$ cat src/rtl/irq_scheduler.sv
// Machine-level interrupt scheduler: owns mtime/mtimecmp, latches external edges, arbitrates and sequences one interrupt at a time.
// Latency: interrupt code registered one edge after its condition; backpressure: the code is held in REQ until taken or withdrawn.
module irq_scheduler #(
    parameter int N_EXT = 4,
    parameter int ID_W  = 2
) (
    input  logic             clk,
    input  logic             rst,
    input  logic             cfg_we,
    input  logic [1:0]       cfg_addr,
    input  logic [31:0]      cfg_wdata,
    output logic [31:0]      cfg_rdata,
    input  logic [N_EXT-1:0] ext_irq,
    input  logic             irq_taken,
    input  logic             is_mret,
    output logic [3:0]       interrupt,
    output logic [ID_W-1:0]  ext_id,
    output logic             busy
);

    typedef enum logic [1:0] {IDLE, REQ, SERVICE} state_t;

    state_t           state, state_nx;
    logic [31:0]      mtime, mtimecmp;
    logic [N_EXT-1:0] ext_en, ext_pend, ext_irq_q;
    logic [N_EXT-1:0] rise, w1c, take_clr, id_mask;
    logic [3:0]       int_nx;
    logic [ID_W-1:0]  id_nx, low_id;
    logic             timer_pend, withdraw;

    assign timer_pend = (mtime >= mtimecmp);
    assign rise       = ext_irq & ~ext_irq_q & ext_en;
    assign w1c        = (cfg_we && cfg_addr == 2'd3) ? cfg_wdata[N_EXT-1:0] : '0;

    always_comb begin
        cfg_rdata = 32'd0;
        case (cfg_addr)
            2'd0:    cfg_rdata = mtimecmp;
            2'd1:    cfg_rdata = mtime;
            2'd2:    cfg_rdata = {{(32-N_EXT){1'b0}}, ext_en};
            default: cfg_rdata = {{(32-N_EXT){1'b0}}, ext_pend};
        endcase
    end

    // One-hot of the claimed source and lowest-index pending source.
    always_comb begin
        id_mask = '0;
        low_id  = '0;
        for (int i = 0; i < N_EXT; i++) begin
            id_mask[i] = (ext_id == ID_W'(i));
        end
        for (int i = N_EXT - 1; i >= 0; i--) begin
            if (ext_pend[i]) low_id = ID_W'(i);
        end
    end

    assign withdraw = (interrupt == 4'd1 && !timer_pend) ||
                      (interrupt == 4'd2 && !(|(ext_pend & id_mask)));

    always_comb begin
        state_nx = state;
        int_nx   = interrupt;
        id_nx    = ext_id;
        take_clr = '0;
        case (state)
            IDLE: begin
                if (timer_pend) begin
                    state_nx = REQ;
                    int_nx   = 4'd1;
                end else if (|ext_pend) begin
                    state_nx = REQ;
                    int_nx   = 4'd2;
                    id_nx    = low_id;
                end else begin
                    int_nx   = 4'd0;
                end
            end
            REQ: begin
                // Taking wins over a same-cycle withdraw.
                if (irq_taken) begin
                    state_nx = SERVICE;
                    int_nx   = 4'd0;
                    if (interrupt == 4'd2) take_clr = id_mask;
                end else if (withdraw) begin
                    state_nx = IDLE;
                    int_nx   = 4'd0;
                end
            end
            SERVICE: begin
                int_nx = 4'd0;
                if (is_mret) state_nx = IDLE;
            end
            default: begin
                state_nx = IDLE;
                int_nx   = 4'd0;
            end
        endcase
    end

    always_ff @(posedge clk) begin
        if (!rst) begin
            mtime     <= 32'd0;
            mtimecmp  <= 32'hFFFF_FFFF;
            ext_en    <= '0;
            ext_pend  <= '0;
            ext_irq_q <= '0;
            state     <= IDLE;
            interrupt <= 4'd0;
            ext_id    <= '0;
            busy      <= 1'b0;
        end else begin
            mtime     <= (cfg_we && cfg_addr == 2'd1) ? cfg_wdata : mtime + 32'd1;
            if (cfg_we && cfg_addr == 2'd0) mtimecmp <= cfg_wdata;
            if (cfg_we && cfg_addr == 2'd2) ext_en <= cfg_wdata[N_EXT-1:0];
            // New rising edges beat both the take-clear and the software clear.
            ext_pend  <= (ext_pend & ~w1c & ~take_clr) | rise;
            ext_irq_q <= ext_irq;
            state     <= state_nx;
            interrupt <= int_nx;
            ext_id    <= id_nx;
            busy      <= (state_nx != IDLE);
        end
    end

endmodule

$ cat config.mk
export PLATFORM = ihp-sg13g2
export DESIGN_NAME = irq_scheduler
export DESIGN_NICKNAME = d
export VERILOG_FILES = /design/src/rtl/irq_scheduler.sv
export SDC_FILE = /design/constraint.sdc
export NUM_CORES = 1
export LEC_CHECK = 0
export BUFFER_PORTS_ARGS = -buffer_cell sg13g2_buf_2
export CORE_UTILIZATION = 40
export CTS_CLUSTER_SIZE = 5
export DETAILED_ROUTE_END_ITERATION = 6
export PLACE_DENSITY = 0.6
export SYNTH_ARGS = -nofsm -noshare
export SYNTH_HDL_FRONTEND = slang
export SYNTH_SLANG_ARGS = --single-unit
$ cat constraint.sdc
create_clock -name clk -period 2.5 [get_ports clk]
set_clock_uncertainty 0.15 [all_clocks]
set_input_delay 0 -clock clk [delete_from_list [all_inputs] [get_ports clk]]
set_output_delay 0 -clock clk [all_outputs]
set_load 0.05 [all_outputs]
==> impl_metrics.csv <==
group,metric,value,unit
clocking,cts_root_buf,"buf_8",
setup_path,cp_slowest_stage_delay,0.27,ns
setup_path,crit_path_max_fanout,6,
finish,utilization,53.2,%
route,wl_per_cell,22.5,um
synth,synth_area_per_cell,14.2,um^2
sta,drv_slew,0,
clocking,cts-resized-gates,0,
sta,rsz0062_at_grt,"no",
synth,syn_inst,676,
synth,yosysSeqAreaShare,42.2,%
floorplan,fp.dieW,190,um
setup_path,critPathKind,"reg2reg",
floorplan,initial_core_util,41.2,%
finish,stdcell_count,911,
sta,tns,0,ns
setup_path,crit_family,"simple AND/OR/NAND/NOR gates",
synth,ys_ff_latch,83,
finish,area_growth,29.1,%
setup_path,critical_path.slowest_cell,"nor3_2",
clocking,cts.htree.levels,4,
route,drc,0,
clocking,cts_tree,"done",
finish,n_antenna_cell,0,
setup_path,start_kind,"flip-flop",
setup_path,crit_required,2.52,ns
finish,drive_gt1_share,11.0,%
sta,setup_viol,0,
sta,fin_hold_ws,0.0369,ns
finish,final_nets,943,
status,status,"finished, violations left",
clocking,insertion_delay,0.30,ns
sta,finalCritPeriodShare,82.3,%
sta,drv_fanout,1,
synth,yosysWarningCount,1,
global_route,grt_pass1_wl,32300,um
clocking,ctsLongestPathBuffers,2,
setup_path,arrival,2.08,ns
power,ir_drop,0.00778,V
synth,syn_area,9630,um^2
place,port_buffers,79,
sta,min_period,2.06,ns
status,failed_checks,"fanout limit",
place,dp.cells,834,
global_route,first_global_vias,5150,
global_route,grt_overflow_total,0,
sta,finalHoldViolCount,0,
floorplan,core_area,23400,um^2
sta,fmax,0.486,GHz
power,power_density,296,nW/um^2
route,via_per_inst,5.53,
route,drt_first_pass_iters,4,
floorplan,nWellTaps,0,
run,cap_violations,0,
global_route,antenna_found_initial,0,
floorplan,die_h,190,um
route,drt-initial-drc-count,264,
clocking,clkTransAtPathRegs,0.03,ns
global_route,grt_usage,7.74,%
clocking,clock-sinks,83,
power,leakagePower,0.752,uW
sta,timing.slew.headroom,83.9,%
clocking,numCtsBuffers,17,
power,total_power,3680,uW
route,wirelength,20500,um
floorplan,io_pins,82,
setup_path,end_kind,"flip-flop",
global_route,grt_start_max_net_pins,17,
route,ant_nets,0,
setup_path,critPathMostFrequentCell,"nand4_1",
finish,final_common_cell,"nand2_1",
floorplan,std_cell_rows,40,
route,num_vias,5039,
place,place_congestion,0.506,
worst_hold_path,hold_class,"in2reg",
synth,ys_types,34,
finish,final_cell_mix,"nand2_1, dfrbpq_1, tiehi, buf_2, nand2b_1",
sta,tightest_slew,0.403,ns
place,hpwlAfterDp,15900,um
floorplan,fp.dieArea,36200,um^2
setup_path,crit_buf_inv,0,
setup_path,crit_chain,"nand3_1 > nor4_2 > and4_1 > nand4_1 > nor3_2 > nand4_1 > xor2_1 > a21oi_1",
## path summary, 6_finish.rpt
path                                               from                      to  slack (ns)  cells past startpoint
worst max register to register      mtime[0]$_SDFF_PN0_    mtime[24]$_SDFF_PN0_        0.44                      8
worst min-delay path                        cfg_addr[0]    mtime[29]$_SDFF_PN0_        0.04                      4
worst max-delay path                mtime[0]$_SDFF_PN0_    mtime[24]$_SDFF_PN0_        0.44                      8
worst min register to register  ext_irq_q[0]$_SDFF_PN0_  ext_pend[0]$_SDFF_PN0_        0.16                      2
## state kept, by name, summed over array words and instances, names as in the netlist
name and flops:
mtime 32, mtimecmp 32, ext_en 4, ext_irq_q 4, ext_pend 4, ext_id 2, interrupt 2, state 2
busy 1
## area by class of cell
cell class	instances	area (um^2)
clock inverter	13	70.8
timing repair buffer	172	1820
multi-input combinational	520	5000
tie	85	617
inverter	21	114
fill	1364	10900
clock buffer	17	749
sequential	83	4070
## repair_timing
item | 4_1_cts | 5_1_grt
setup buffers | 0 | 0
hold endpoints to repair | 81 | 0
hold buffers | 47 | 0
## worst min-delay path: stages
cell and delay (ns):
buf_2 0.10, nand3b_1 0.10, buf_1 0.17, a21oi_1 0.08
## metal layers
metal   routed length [um]  track usage (%)  vias to the layer above  part of all wire, %
Metal5                   0                0                        -                    0
Metal4                 504                0                        0                  2.5
Metal3                9070             12.2                       84                   44
Metal2               10900             19.5                     2255                   53
Metal1                   -                -                     2700                    -
## logic make-up after synthesis
kind of cell           after synthesis  share of synthesized area, %
AO/OA/AOI/OAI                      114                          11.3
XOR/XNOR                            35                          5.28
buffers and inverters               71                          5.71
flip-flops                          83                          42.2
multiplexers                        11                          2.90
other                                2                         0.151
AND/OR/NAND/NOR                    360                          32.4
## power by group
part	switching, uW	internal (uW)	total [uW]
registers	48.5	1820	1870
clock network	447	973	1420
logic	225	173	398
total	720	2960	3680
## cell usage after synthesis
| library cell | number | area [um^2] |
|---|---|---|
| a21o_1 | 3 | 38.1 |
| a21oi_1 | 53 | 481 |
| a221oi_1 | 8 | 116 |
| a22oi_1 | 2 | 21.7 |
| and2_1 | 19 | 172 |
| and3_1 | 4 | 50.8 |
| and4_1 | 8 | 116 |
| and4_2 | 1 | 16.3 |
| buf_1 | 45 | 327 |
| buf_4 | 1 | 14.5 |
| buf_8 | 4 | 94.3 |
| dfrbpq_1 | 83 | 4070 |
| inv_1 | 21 | 114 |
| mux2_1 | 7 | 127 |
| mux4_1 | 4 | 152 |
| nand2_1 | 134 | 973 |
| nand2b_1 | 65 | 590 |
| nand3_1 | 43 | 390 |
| nand3b_1 | 6 | 76.2 |
| nand4_1 | 10 | 109 |
| nor2_1 | 27 | 196 |
| nor2b_1 | 24 | 218 |
| nor3_1 | 5 | 45.4 |
| nor3_2 | 1 | 16.3 |
| nor4_1 | 7 | 76.2 |
| nor4_2 | 1 | 21.8 |
| o21ai_1 | 48 | 435 |
| or2_1 | 3 | 27.2 |
| or2_2 | 1 | 10.9 |
| or3_1 | 1 | 12.7 |
| tiehi | 1 | 7.26 |
| tielo | 1 | 7.26 |
| xnor2_1 | 23 | 334 |
| xor2_1 | 12 | 174 |
## per-stage QoR
stage / cell area, um^2 / setup WS (ns)
2_1_floorplan: 10200 / 0.628
3_3_place_gp: 10800 / 0.523
3_5_place_dp: 10800 / 0.457
4_1_cts: 12400 / 0.446
5_1_grt: 12400 / 0.257
6_report: 12400 / 0.442
No activity file was read; power rests on OpenSTA's default activity.
